**src/rtl/prog_clock_divider_if.sv**
```systemverilog
// Control and status bundle for prog_clock_divider: divisor programming inputs
// and the divided-clock / tick / active-divisor outputs.
interface prog_clock_divider_if #(
    parameter int unsigned WIDTH = 19
);
    // No valid/ready pair here: DIV_LOAD is a single-cycle strobe sampled on the
    // rising clock edge, and DIV_IN only has to be stable during that edge.
    logic             ENABLE;
    logic [WIDTH-1:0] DIV_IN;
    logic             DIV_LOAD;
    logic             DIVIDEDCLK;
    logic             TICK;
    logic [WIDTH-1:0] DIV_ACTIVE;

    modport master (
        output ENABLE,
        output DIV_IN,
        output DIV_LOAD,
        input  DIVIDEDCLK,
        input  TICK,
        input  DIV_ACTIVE
    );

    modport slave (
        input  ENABLE,
        input  DIV_IN,
        input  DIV_LOAD,
        output DIVIDEDCLK,
        output TICK,
        output DIV_ACTIVE
    );
endinterface

```
**src/rtl/prog_clock_divider.sv**
```systemverilog
// Programmable synchronous tick/clock-enable divider. Define CLKDIV_IMMEDIATE_LOAD_EN
// to make DIV_LOAD restart the period at once instead of deferring to the next wrap.
module prog_clock_divider #(
    parameter int unsigned WIDTH   = 19,
    parameter int unsigned DEF_DIV = 262144
) (
    input logic                 CLK,
    input logic                 RST,
    prog_clock_divider_if.slave bus
);
    localparam logic [WIDTH-1:0] DEF_DIV_W = WIDTH'(DEF_DIV);
    localparam logic [WIDTH-1:0] MIN_DIV   = WIDTH'(2);

    logic [WIDTH-1:0] cnt_q, cnt_d;
    logic [WIDTH-1:0] div_active_q, div_active_d;
    logic             divided_clk_q, divided_clk_d;
    logic             tick_q, tick_d;
    logic [WIDTH-1:0] load_val;
    logic             wrap;

    // Divisors of 0 or 1 would break the square wave, so they are raised to 2.
    assign load_val = (bus.DIV_IN < MIN_DIV) ? MIN_DIV : bus.DIV_IN;
    assign wrap     = bus.ENABLE && (cnt_q == div_active_q - WIDTH'(1));

`ifdef CLKDIV_IMMEDIATE_LOAD_EN
    always_comb begin
        cnt_d         = cnt_q;
        div_active_d  = div_active_q;
        divided_clk_d = divided_clk_q;
        tick_d        = 1'b0;
        if (bus.DIV_LOAD) begin
            div_active_d  = load_val;
            cnt_d         = '0;
            divided_clk_d = 1'b0;
        end else if (bus.ENABLE) begin
            if (wrap) begin
                cnt_d  = '0;
                tick_d = 1'b1;
            end else begin
                cnt_d = cnt_q + WIDTH'(1);
            end
            divided_clk_d = (cnt_d >= (div_active_d >> 1));
        end
    end

    always_ff @(posedge CLK) begin
        if (RST) begin
            cnt_q         <= '0;
            div_active_q  <= DEF_DIV_W;
            divided_clk_q <= 1'b0;
            tick_q        <= 1'b0;
        end else begin
            cnt_q         <= cnt_d;
            div_active_q  <= div_active_d;
            divided_clk_q <= divided_clk_d;
            tick_q        <= tick_d;
        end
    end
`else
    logic [WIDTH-1:0] shadow_q, shadow_d;
    logic             pending_q, pending_d;

    always_comb begin
        cnt_d         = cnt_q;
        div_active_d  = div_active_q;
        divided_clk_d = divided_clk_q;
        tick_d        = 1'b0;
        shadow_d      = shadow_q;
        pending_d     = pending_q;
        if (bus.DIV_LOAD) begin
            shadow_d  = load_val;
            pending_d = 1'b1;
        end
        if (bus.ENABLE) begin
            if (wrap) begin
                cnt_d  = '0;
                tick_d = 1'b1;
                // A load landing on the wrap edge itself takes effect right away.
                if (bus.DIV_LOAD) begin
                    div_active_d = load_val;
                    pending_d    = 1'b0;
                end else if (pending_q) begin
                    div_active_d = shadow_q;
                    pending_d    = 1'b0;
                end
            end else begin
                cnt_d = cnt_q + WIDTH'(1);
            end
            divided_clk_d = (cnt_d >= (div_active_d >> 1));
        end
    end

    always_ff @(posedge CLK) begin
        if (RST) begin
            cnt_q         <= '0;
            div_active_q  <= DEF_DIV_W;
            shadow_q      <= DEF_DIV_W;
            pending_q     <= 1'b0;
            divided_clk_q <= 1'b0;
            tick_q        <= 1'b0;
        end else begin
            cnt_q         <= cnt_d;
            div_active_q  <= div_active_d;
            shadow_q      <= shadow_d;
            pending_q     <= pending_d;
            divided_clk_q <= divided_clk_d;
            tick_q        <= tick_d;
        end
    end
`endif

    assign bus.DIVIDEDCLK = divided_clk_q;
    assign bus.TICK       = tick_q;
    assign bus.DIV_ACTIVE = div_active_q;
endmodule

```
**src/flat_wrapper.sv**
```systemverilog
// flat-port wrapper written by rule: the top's interface ports become plain ports
module prog_clock_divider_flat 
#(
    parameter int unsigned WIDTH   = 19,
    parameter int unsigned DEF_DIV = 262144
)
  (CLK, RST, bus_ENABLE, bus_DIV_IN, bus_DIV_LOAD, bus_DIVIDEDCLK, bus_TICK, bus_DIV_ACTIVE);
  prog_clock_divider_if #(.WIDTH(WIDTH)) bus_i ();
  input logic CLK;
  input logic RST;
  input wire logic [$bits(bus_i.ENABLE)-1:0] bus_ENABLE;
  input wire logic [$bits(bus_i.DIV_IN)-1:0] bus_DIV_IN;
  input wire logic [$bits(bus_i.DIV_LOAD)-1:0] bus_DIV_LOAD;
  output wire logic [$bits(bus_i.DIVIDEDCLK)-1:0] bus_DIVIDEDCLK;
  output wire logic [$bits(bus_i.TICK)-1:0] bus_TICK;
  output wire logic [$bits(bus_i.DIV_ACTIVE)-1:0] bus_DIV_ACTIVE;
  assign bus_i.ENABLE = bus_ENABLE;
  assign bus_i.DIV_IN = bus_DIV_IN;
  assign bus_i.DIV_LOAD = bus_DIV_LOAD;
  assign bus_DIVIDEDCLK = bus_i.DIVIDEDCLK;
  assign bus_TICK = bus_i.TICK;
  assign bus_DIV_ACTIVE = bus_i.DIV_ACTIVE;
  prog_clock_divider #(.WIDTH(WIDTH), .DEF_DIV(DEF_DIV)) u_core (.CLK(CLK), .RST(RST), .bus(bus_i));
endmodule
```
**config.mk**
```make
export PLATFORM = asap7
export DESIGN_NAME = prog_clock_divider_flat
export DESIGN_NICKNAME = d
export VERILOG_FILES = /design/src/rtl/prog_clock_divider_if.sv /design/src/rtl/prog_clock_divider.sv /design/src/flat_wrapper.sv
export SDC_FILE = /design/constraint.sdc
export NUM_CORES = 1
export LEC_CHECK = 0
export ABC_AREA = 1
export BUFFER_PORTS_ARGS = -buffer_cell BUFx3_ASAP7_75t_R
export CELL_PAD_IN_SITES_DETAIL_PLACEMENT = 1
export CELL_PAD_IN_SITES_GLOBAL_PLACEMENT = 1
export CORE_MARGIN = 1.5
export CORE_UTILIZATION = 49
export CORNER = BC
export CTS_BUF_LIST = BUFx4_ASAP7_75t_R
export CTS_CLUSTER_DIAMETER = 15
export DETAILED_ROUTE_END_ITERATION = 10
export PLACE_DENSITY_LB_ADDON = 0.3
export SYNTH_ARGS = -nofsm -noshare
export SYNTH_HDL_FRONTEND = slang
export SYNTH_SLANG_ARGS = --single-unit
```
**constraint.sdc**
```tcl
# times in ps, capacitances in fF
create_clock -name CLK -period 375 [get_ports CLK]
set_input_delay 0 -clock CLK [delete_from_list [all_inputs] [get_ports CLK]]
set_output_delay 0 -clock CLK [all_outputs]
set_load 3 [all_outputs]
```
==> results of run 1 <==
## placed cells by master, fill, tap and decap left out, types with 10 or more instances in the layout
| cell type | n |
|---|---|
| XOR2x2 | 29 |
| OR2x2 | 11 |
| NAND3x1 | 26 |
| NAND2x2 | 12 |
| NOR2x1 | 82 |
| DFFHQNx1 | 60 |
| INVx1 | 74 |
| OAI21x1 | 49 |
| OA21x2 | 35 |
| NOR3x1 | 10 |
| BUFx3 | 76 |
| NAND2x1 | 100 |
| AOI21x1 | 63 |
| AO21x1 | 41 |
| AND2x2 | 41 |
| BUFx2 | 60 |
## cells in the mapped netlist, types with 3 or more instances
master / instances / area share [%]
OR3x1: 3 / 0.32
INVx1: 74 / 3.9
BUFx6f: 3 / 0.53
AND3x1: 9 / 0.95
NAND2x2: 11 / 1.9
BUFx2: 23 / 2.0
DFFHQNx1: 60 / 21
XNOR2x2: 9 / 1.7
NOR2x2: 9 / 1.6
AOI21x1: 63 / 8.8
OA21x2: 35 / 4.3
BUFx3: 7 / 0.74
NAND2x1: 101 / 11
NAND3x1: 26 / 5.0
NOR3x1: 10 / 1.9
NOR2x1: 82 / 8.6
INVx2: 3 / 0.21
XOR2x2: 29 / 5.6
OR2x2: 11 / 1.2
AND2x2: 41 / 4.3
OAI21x1: 49 / 6.9
OR4x1: 3 / 0.37
AO21x1: 41 / 4.3
## area by class of cell
cell class	instances	area (um^2)	area share, %
multi-input combinational	546	59.2	62.0
sequential	60	17.5	18.3
timing repair buffer	138	11.3	11.8
inverter	77	3.41	3.57
tap	94	2.74	2.87
clock buffer	9	0.919	0.962
clock inverter	7	0.452	0.473
## worst paths after layout
path	cells past startpoint	endpoint	slack, ps
worst max-delay path	17	u_core.bus.DIVIDEDCLK$_SDFFE_PP0P_	16
worst min-delay path	6	u_core.shadow_q[18]$_SDFFE_PP1P_	2
worst min register to register	2	u_core.bus.DIVIDEDCLK$_SDFFE_PP0P_	47
worst max register to register	17	u_core.bus.DIVIDEDCLK$_SDFFE_PP0P_	16
## per-layer routing
metal  wire length (um)  track usage [%]  part of all wire [%]
M4                  177             2.53                   8.6
M5                   28             1.57                   1.4
M6                    0                0                     0
M3                 1060             21.2                    51
M7                    0                0                     0
M2                  789             21.6                    38
## worst max-delay path, stage by stage, from the launching register on
cell	delay (ps)
DFFHQNx1	49
NAND2x2	19
NOR2x2	20
NAND2x2	28
NOR2x2	23
NOR2x1	17
OAI21x1	11
NAND2x1	17
NAND3x1	11
NOR2x1	13
NAND2x1	24
NAND3x1	34
NOR2x1	20
AOI21x1	17
NAND2x1	11
NOR2x1	10
OAI21x1	10
AOI21x1	9
## what timing repair did
| action | CTS | global route |
|---|---|---|
| hold endpoints to repair | 42 | 0 |
| hold buffers | 60 | 0 |
| setup buffers | 0 | 5 |
| resized for setup | 0 | 1 |
| endpoints found under the setup margin | 0 | 1 |
## per-stage QoR
| stage | instances | setup WS [ps] | instance area [um^2] | total power, mW | utilization, % |
|---|---|---|---|---|---|
| after CTS | 926 | 14.4 | 95.0 | 0.583 | 57.5 |
| after global routing | 931 | 1.24 | 95.5 | 0.597 | 57.8 |
| after global placement | 850 | 17.6 | 89.3 | 0.411 | 54.1 |
| after floorplan | 719 | 18.1 | 83.2 | 0.393 | - |
| after detailed placement | 850 | 10.2 | 89.3 | 0.413 | 54.1 |
| final | 931 | 16.1 | 95.5 | 0.583 | 57.8 |
## flip-flops by register name, summed over array words and instances (netlist names)
signal	count
u_core.cnt_q	19
u_core.bus.TICK	1
u_core.pending_q	1
u_core.bus.DIV_ACTIVE	19
u_core.bus.DIVIDEDCLK	1
u_core.shadow_q	19
## kinds of logic (layout without fill, tap and decap cells)
group	Yosys count	count (layout)	synth area share, %
adders and majority gates	1	1	0.158
DFF	60	60	21.0
buffers and inverters	113	231	7.95
xor gates and xnor gates	39	39	7.53
AOI/OAI and AO/OA	196	196	25.6
and+or+nand+nor	310	310	37.7
## where the power goes
part	leakage [nW]	internal [mW]	total, mW	switching (mW)
clock network	0.962	0.0643	0.162	0.0980
registers	9.70	0.251	0.262	0.0108
logic	55.3	0.0746	0.158	0.0835
total	65.9	0.390	0.583	0.192
==> flow_metrics.py, run 1 <==
metrics = {
    "clock_network": {
        "cts_tree": "done",
        "clock-sinks": 60,
        "clockBufferDepth": 2,
        "root_buffer": "BUFx4",
        "worstSkewPairLatency_ps": 47,
        "htree_levels": 3,
        "clk_pin_slew_ps": 17,
        "cts_buffers": 9,
    },
    "cells_and_area": {
        "synthToLayoutAreaGrowth_pct": 14.7,
        "layout-drive-gt1-share_pct": 36.9,
        "antenna_cells": 0,
        "final_nets": 855,
        "fillers": 1281,
    },
    "timing": {
        "maxSlewViolCount": 0,
        "hold_viol": 0,
        "setup-violations-final": 0,
        "fin_skew_ps": 3.72,
        "period_needed_ps": 359,
        "rsz0062_at_grt": "false",
        "slew_headroom_pct": 59.4,
        "setup_tns_ps": 0,
        "clock.fmax_mhz": 2790,
        "worst_pin_slew_ps": 130,
        "finalCritPeriodShare_pct": 95.7,
        "timing.hold.ws_ps": 2.23,
    },
    "drt": {
        "num_vias": 6410,
        "viasPerCell": 6.89,
        "wl_um": 2050,
        "ant_nets": 0,
        "drtIter0Drc": 99,
        "wire_per_inst_um": 2.21,
        "drc": 0,
        "drt-pass1-iter-count": 3,
    },
    "job": {
        "maxCapViolCount": 0,
    },
    "worst_hold_path": {
        "hold_path_class": "in2reg",
        "min-delay-start": "bus_DIV_IN[18]",
    },
    "logic_synthesis": {
        "yosys_warnings": 1,
        "synthFlopType": "DFFHQNx1",
        "postSynthCellCount": 719,
        "syn_avg_cell_area_um2": 0.116,
        "syn-num-nets": 742,
        "synthArstFlopShare_pct": 0,
        "syn_area_um2": 83.2,
        "synth.distinct_cells": 36,
        "ys_seq_area_share_pct": 21.0,
        "yosys_register_bits": 60,
    },
    "outcome": {
        "status": "completed",
    },
    "floorplan": {
        "die_h_um": 16.0,
        "num_rows": 47,
        "start_util_pct": 50.4,
        "dieArea_um2": 257,
        "ios": 44,
        "die_w_um": 16.0,
        "core_area_um2": 165,
    },
    "global_routing": {
        "overflow": 0,
        "grt_pass1_vias": 6321,
        "grt_usage_pct": 9.78,
        "grt_first_pass_wirelength_um": 3260,
        "grt_max_degree": 43,
    },
    "power_and_ir_drop": {
        "p_per_area_mw_per_mm2": 6100,
        "p_leak_nw": 65.9,
        "peakVddDrop_uv": 1950,
    },
    "critical_path": {
        "cp_data_arrival_time_ps": 396,
        "endpoint_kind": "flip-flop",
        "required_ps": 412,
        "start_kind": "flip-flop",
        "cp-startpoint": "u_core.bus.DIV_ACTIVE[2]$_SDFFE_PP0P_",
        "critPathKind": "reg2reg",
        "crit_path_max_fanout": 8,
        "r2r-start": "u_core.bus.DIV_ACTIVE[2]$_SDFFE_PP0P_",
    },
    "placed_design": {
        "port_buffers": 43,
        "dpl.hpwl_um": 1600,
        "gp_congestion": 0.572,
    },
}
Note: power is estimated with default switching activity, not from simulation.
==> run 2, diff against run 1 <==
- PLACE_DENSITY: not set -> 0.86
- PLACE_DENSITY_LB_ADDON: 0.3 -> not set
==> run 2 against run 1 <==
Against the previous run:
- sequential cell count is the same
- critical path type unchanged
- critical path depth stayed put
- worst hold slack gained 1.7 ps
- largest cell class unchanged
- largest power group unchanged
- die area is the same
==> flow_metrics.py, run 2 (synthesized netlist as in run 1, its figures left out) <==
metrics = {
    "drt": {
        "drt-pass1-iter-count": 3,
        "m4_wirelength_um": 198,
        "drtIter0Drc": 91,
        "routed-wl-m3_um": 1200,
        "top_layer": "M5",
        "viasPerCell": 7.18,
        "wl_m2_um": 798,
        "num_vias": 6638,
        "ant_nets": 0,
        "wl_um": 2220,
        "drc": 0,
        "wire_per_inst_um": 2.40,
    },
    "clock_network": {
        "post-cts-setup-buffers": 0,
        "cts_buffers": 9,
        "root_buffer": "BUFx4",
        "worstSkewPairLatency_ps": 47,
        "cts_tree": "done",
        "clockBufferDepth": 2,
        "clock-sinks": 60,
        "htree_levels": 3,
        "clk_pin_slew_ps": 17,
    },
    "floorplan": {
        "die_w_um": 16.0,
        "num_rows": 47,
        "ios": 44,
        "die_h_um": 16.0,
        "core_area_um2": 165,
        "dieArea_um2": 257,
        "start_util_pct": 50.4,
    },
    "cells_and_area": {
        "final_nets": 849,
        "postLayoutCoreUtil_pct": 57.5,
        "layout-drive-gt1-share_pct": 36.5,
        "mostFrequentLayoutCells": "NAND2x1 (100), NOR2x1 (82), INVx1 (74)",
        "antenna_cells": 0,
        "synthToLayoutAreaGrowth_pct": 14.2,
        "final_common_cell": "NAND2x1",
        "final_cells": 925,
    },
    "placed_design": {
        "port_buffers": 43,
        "dpl.hpwl_um": 1590,
        "gp_congestion": 0.578,
        "placed_cells": 849,
    },
    "global_routing": {
        "grt_max_degree": 43,
        "grt_first_pass_wirelength_um": 3470,
        "grt_pass1_vias": 6482,
        "overflow": 0,
        "grt_usage_pct": 10.5,
    },
    "timing": {
        "clock.fmax_mhz": 2750,
        "fin_skew_ps": 3.74,
        "slew_headroom_pct": 39.3,
        "worst_pin_slew_ps": 194,
        "timing.hold.ws_ps": 3.89,
        "rsz0062_at_grt": "false",
        "period_needed_ps": 364,
        "setup-violations-final": 0,
        "setup_tns_ps": 0,
        "hold_viol": 0,
        "finalCritPeriodShare_pct": 97.1,
        "maxSlewViolCount": 0,
    },
    "worst_hold_path": {
        "hold_path_class": "in2reg",
        "hold_end": "u_core.shadow_q[18]$_SDFFE_PP1P_",
        "min_path_cells": 6,
        "min-delay-start": "bus_DIV_IN[18]",
    },
    "critical_path": {
        "required_ps": 421,
        "reg2reg_to": "u_core.bus.DIVIDEDCLK$_SDFFE_PP0P_",
        "path_delay_family": "simple AND/OR/NAND/NOR gates",
        "critPathKind": "reg2reg",
        "critical_path.max_stage_delay_ps": 50,
        "crit_path_max_fanout": 6,
        "slowest_stage": "DFFHQNx1",
        "reg2reg_depth": 17,
        "endpoint_kind": "flip-flop",
        "rrSetupSlack_ps": 11,
        "cp_data_arrival_time_ps": 410,
        "path_buf_inv": 1,
        "crit_chain": "NAND2x2 -> NOR2x2 -> NAND2x2 -> BUFx3 -> NOR3x1 -> OAI21x1 -> NOR2x1 -> NAND3x1 -> NOR2x1 -> NAND2x1 -> AND3x1 -> XOR2x1 -> NOR2x2 -> NAND2x1 -> NOR2x1 -> OAI21x1 -> AOI21x1",
        "start_kind": "flip-flop",
        "cp_common_cell": "NOR2x1",
        "r2r-start": "u_core.bus.DIV_ACTIVE[2]$_SDFFE_PP0P_",
    },
    "power_and_ir_drop": {
        "p_leak_nw": 65.4,
        "power.total_mw": 0.591,
        "p_per_area_mw_per_mm2": 6220,
        "peakVddDrop_uv": 1880,
    },
    "outcome": {
        "status": "completed",
    },
    "job": {
        "maxCapViolCount": 0,
    },
}
[run 2: worst max-delay path by stage]
stage / from / to / slack, ps / cells past startpoint
floorplan: u_core.bus.DIV_ACTIVE[0]$_SDFFE_PP0P_ / u_core.bus.DIVIDEDCLK$_SDFFE_PP0P_ / 18 / 18
global placement: u_core.bus.DIV_ACTIVE[8]$_SDFFE_PP0P_ / u_core.bus.DIVIDEDCLK$_SDFFE_PP0P_ / 10 / 18
detailed placement: u_core.bus.DIV_ACTIVE[8]$_SDFFE_PP0P_ / u_core.bus.DIVIDEDCLK$_SDFFE_PP0P_ / 5 / 18
CTS: u_core.bus.DIV_ACTIVE[8]$_SDFFE_PP0P_ / u_core.bus.DIVIDEDCLK$_SDFFE_PP0P_ / 9 / 18
global route: u_core.bus.DIV_ACTIVE[8]$_SDFFE_PP0P_ / u_core.bus.DIVIDEDCLK$_SDFFE_PP0P_ / 2 / 18
finish: u_core.bus.DIV_ACTIVE[2]$_SDFFE_PP0P_ / u_core.bus.DIVIDEDCLK$_SDFFE_PP0P_ / 11 / 17
[run 2: final cells by class]
type                    count  area (um^2)
fillers                  1259         70.1
flip-flops and latches     60         17.5
well taps                  94         2.74
repair buffers            132         10.8
clock buffers              10         1.02
clock inverters             6        0.394
inverters                  77         3.41
multi-input cells         546         59.2
[run 2: worst register-to-register path: cells and delay by family, from the launching register on]
family	cells	stage delay [ps]
DFF	1	50
and+or+nand+nor	12	237
buffers and inverters	1	23
AOI/OAI and AO/OA	3	31
xor gates and xnor gates	1	23
[run 2: repair_timing]
action	CTS	global route
endpoints found under the hold margin	40	0
hold buffers	60	0
endpoints found under the setup margin	0	1
gates resized for setup	0	1
[run 2: per-layer routing]
metal  GRT usage (%)  up-vias
M1                 -     2522
M2              22.4     3707
M3              23.8      371
M4              2.26       38
M5              1.45        0
M6                 0        0
M7                 0        -
[run 2: power by group]
group / internal [mW] / total (mW) / switching (mW)
sequential: 0.251 / 0.262 / 0.0112
clock: 0.0697 / 0.169 / 0.0989
combinational: 0.0748 / 0.160 / 0.0854
total: 0.396 / 0.591 / 0.195
[run 2: stage by stage]
step                      instance area [um^2]  setup WS (ps)
after detailed placement                  89.2           5.26
after CTS                                 95.0           9.34
after global routing                      95.0           1.63
after floorplan                           83.2           18.1
final                                     95.0           10.7
after global placement                    89.2           10.5
==> run 3, diff against run 2 <==
- BUFFER_PORTS_ARGS: -buffer_cell BUFx3_ASAP7_75t_R -> -buffer_cell BUFx2_ASAP7_75t_R
- CORE_ASPECT_RATIO: not set -> 0.5
- RECOVER_POWER: not set -> 50
==> run 3 against run 2 <==
Against the previous run:
- count of clock-buffer cells in the layout fell by 1
- clock power fell by 11%
- global-route usage fell by 0.47 points
- final area fell by 1.7%
- largest power group unchanged
- cell count fell by 2.8%
- sequential power barely moved
- critical path depth did not move
- register-to-register slack improved by 5 ps
- sequential share of layout area rose by 0.33 points
- first-iteration DRC count rose by 19%
==> flow_metrics.py, run 3 (synthesized netlist as in run 1, its figures left out) <==
metrics = {
    "drt": {
        "drtIter0Drc": 108,
        "wire_per_inst_um": 2.34,
        "wl_um": 2100,
        "ant_nets": 0,
        "num_vias": 6454,
        "drt-pass1-iter-count": 4,
        "viasPerCell": 7.18,
        "drc": 0,
    },
    "timing": {
        "rsz0062_at_grt": "false",
        "slew_headroom_pct": 58.2,
        "timing.hold.ws_ps": 2.20,
        "maxSlewViolCount": 0,
        "period_needed_ps": 360,
        "finalCritPeriodShare_pct": 95.9,
        "hold_viol": 0,
        "setup_tns_ps": 0,
        "clock.fmax_mhz": 2780,
        "setup-violations-final": 0,
        "fin_skew_ps": 3.74,
        "worst_pin_slew_ps": 134,
    },
    "global_routing": {
        "overflow": 0,
        "grt_first_pass_wirelength_um": 3300,
        "grt_max_degree": 29,
        "grt_pass1_vias": 6270,
        "grt_usage_pct": 10.0,
    },
    "floorplan": {
        "start_util_pct": 50.7,
        "ios": 44,
        "num_rows": 33,
        "dieArea_um2": 262,
        "core_area_um2": 164,
        "die_w_um": 21.4,
        "die_h_um": 12.2,
    },
    "cells_and_area": {
        "final_common_cell": "BUFx2",
        "layout-drive-gt1-share_pct": 36.4,
        "postLayoutCoreUtil_pct": 56.9,
        "mostFrequentLayoutCells": "BUFx2 (119), NAND2x1 (101), NOR2x1 (82)",
        "synthToLayoutAreaGrowth_pct": 12.2,
        "design_area_um2": 93.4,
        "antenna_cells": 0,
        "final_nets": 853,
    },
    "outcome": {
        "status": "completed",
    },
    "power_and_ir_drop": {
        "pwr-share-clk_pct": 26.5,
        "switchingPower_mw": 0.184,
        "pwr-share-seq_pct": 46.1,
        "p_leak_nw": 63.3,
        "power.total_mw": 0.570,
        "power_frac_comb_pct": 27.4,
        "peakVddDrop_uv": 2210,
        "p_per_area_mw_per_mm2": 6110,
        "p_sw_share_pct": 32.3,
        "internal_power_mw": 0.386,
    },
    "clock_network": {
        "htree_levels": 3,
        "clockBufferDepth": 2,
        "root_buffer": "BUFx4",
        "worstSkewPairLatency_ps": 47,
        "clk_pin_slew_ps": 15,
        "cts_tree": "done",
        "cts_buffers": 9,
        "clock-sinks": 60,
    },
    "critical_path": {
        "cp_data_arrival_time_ps": 398,
        "crit_chain": "NAND2x2 -> NOR2x2 -> NAND2x2 -> NOR2x2 -> NOR2x1 -> OAI21x1 -> NAND2x1 -> NAND3x1 -> NOR2x1 -> NAND2x1 -> NAND3x1 -> NOR2x1 -> AOI21x1 -> NAND2x1 -> NOR2x1 -> OAI21x1 -> AOI21x1",
        "start_kind": "flip-flop",
        "slowest_stage": "DFFHQNx1",
        "critical_path.max_stage_delay_ps": 44,
        "endpoint_kind": "flip-flop",
        "required_ps": 413,
        "critPathKind": "reg2reg",
        "cp_common_cell": "NOR2x1",
        "path_delay_family": "simple AND/OR/NAND/NOR gates",
        "crit_path_max_fanout": 8,
        "path_buf_inv": 0,
    },
    "placed_design": {
        "gp_congestion": 0.580,
        "placed_cell_area_um2": 87.9,
        "dpl.hpwl_um": 1640,
        "port_buffers": 43,
    },
    "worst_hold_path": {
        "hold_path_class": "in2reg",
    },
    "job": {
        "maxCapViolCount": 0,
    },
}
## run 3: cell count changes in the layout (fill, tap and decap cells not counted), sizes merged
| cell | change |
|---|---|
| BUF | +3 |
| INV | -1 |
## run 3: power by group through the flow
stage	clock [mW]	sequential [mW]	combinational, mW
floorplan	0	0.267	0.126
global placement	0	0.270	0.139
detailed placement	0	0.270	0.141
CTS	0.152	0.263	0.155
global route	0.159	0.263	0.163
finish	0.151	0.263	0.156
## run 3: repair_timing
action,4_1_cts,5_1_grt
endpoints found under the hold margin,35,0
setup endpoints to repair,0,1
hold buffers,58,0
setup buffers,0,3
gates resized for setup,0,0
## run 3: worst paths after layout
path,from,to,slack (ps),depth (start not counted)
worst max-delay path,u_core.bus.DIV_ACTIVE[0]$_SDFFE_PP0P_,u_core.bus.DIVIDEDCLK$_SDFFE_PP0P_,15,17
worst min register to register,u_core.shadow_q[8]$_SDFFE_PP0P_,u_core.shadow_q[8]$_SDFFE_PP0P_,51,2
worst min-delay path,bus_DIV_IN[1],u_core.shadow_q[1]$_SDFFE_PP0P_,2,4
worst max register to register,u_core.bus.DIV_ACTIVE[0]$_SDFFE_PP0P_,u_core.bus.DIVIDEDCLK$_SDFFE_PP0P_,15,17
## run 3: metal layers
metal  wire (um)  vias up  global-route usage [%]
M1             -     2528                       -
M7             0        -                       0
M6             0        0                       0
M5            40        2                    1.82
M4           217       43                    2.90
M3           973      320                    19.7
M2           871     3561                    24.0
## run 3: final cells by class
type	count	area, um^2
fillers	1282	70.7
multi-input cells	546	59.1
flip-flops and latches	60	17.5
repair buffers	136	10.2
inverters	77	3.40
well taps	66	1.92
clock buffers	9	0.919
clock inverters	5	0.292
## run 3: per-stage QoR
stage                     setup WS (ps)  std cells
after floorplan                    18.1        719
after global placement             19.9        824
after detailed placement           13.4        824
after CTS                          15.0        896
after global routing               1.48        899
final                              15.4        899
## run 3: tightest hold or removal path, stage by stage
cell    delay (ps)
BUFx2           12
OR2x2           18
AND2x2          15
OA21x2          16
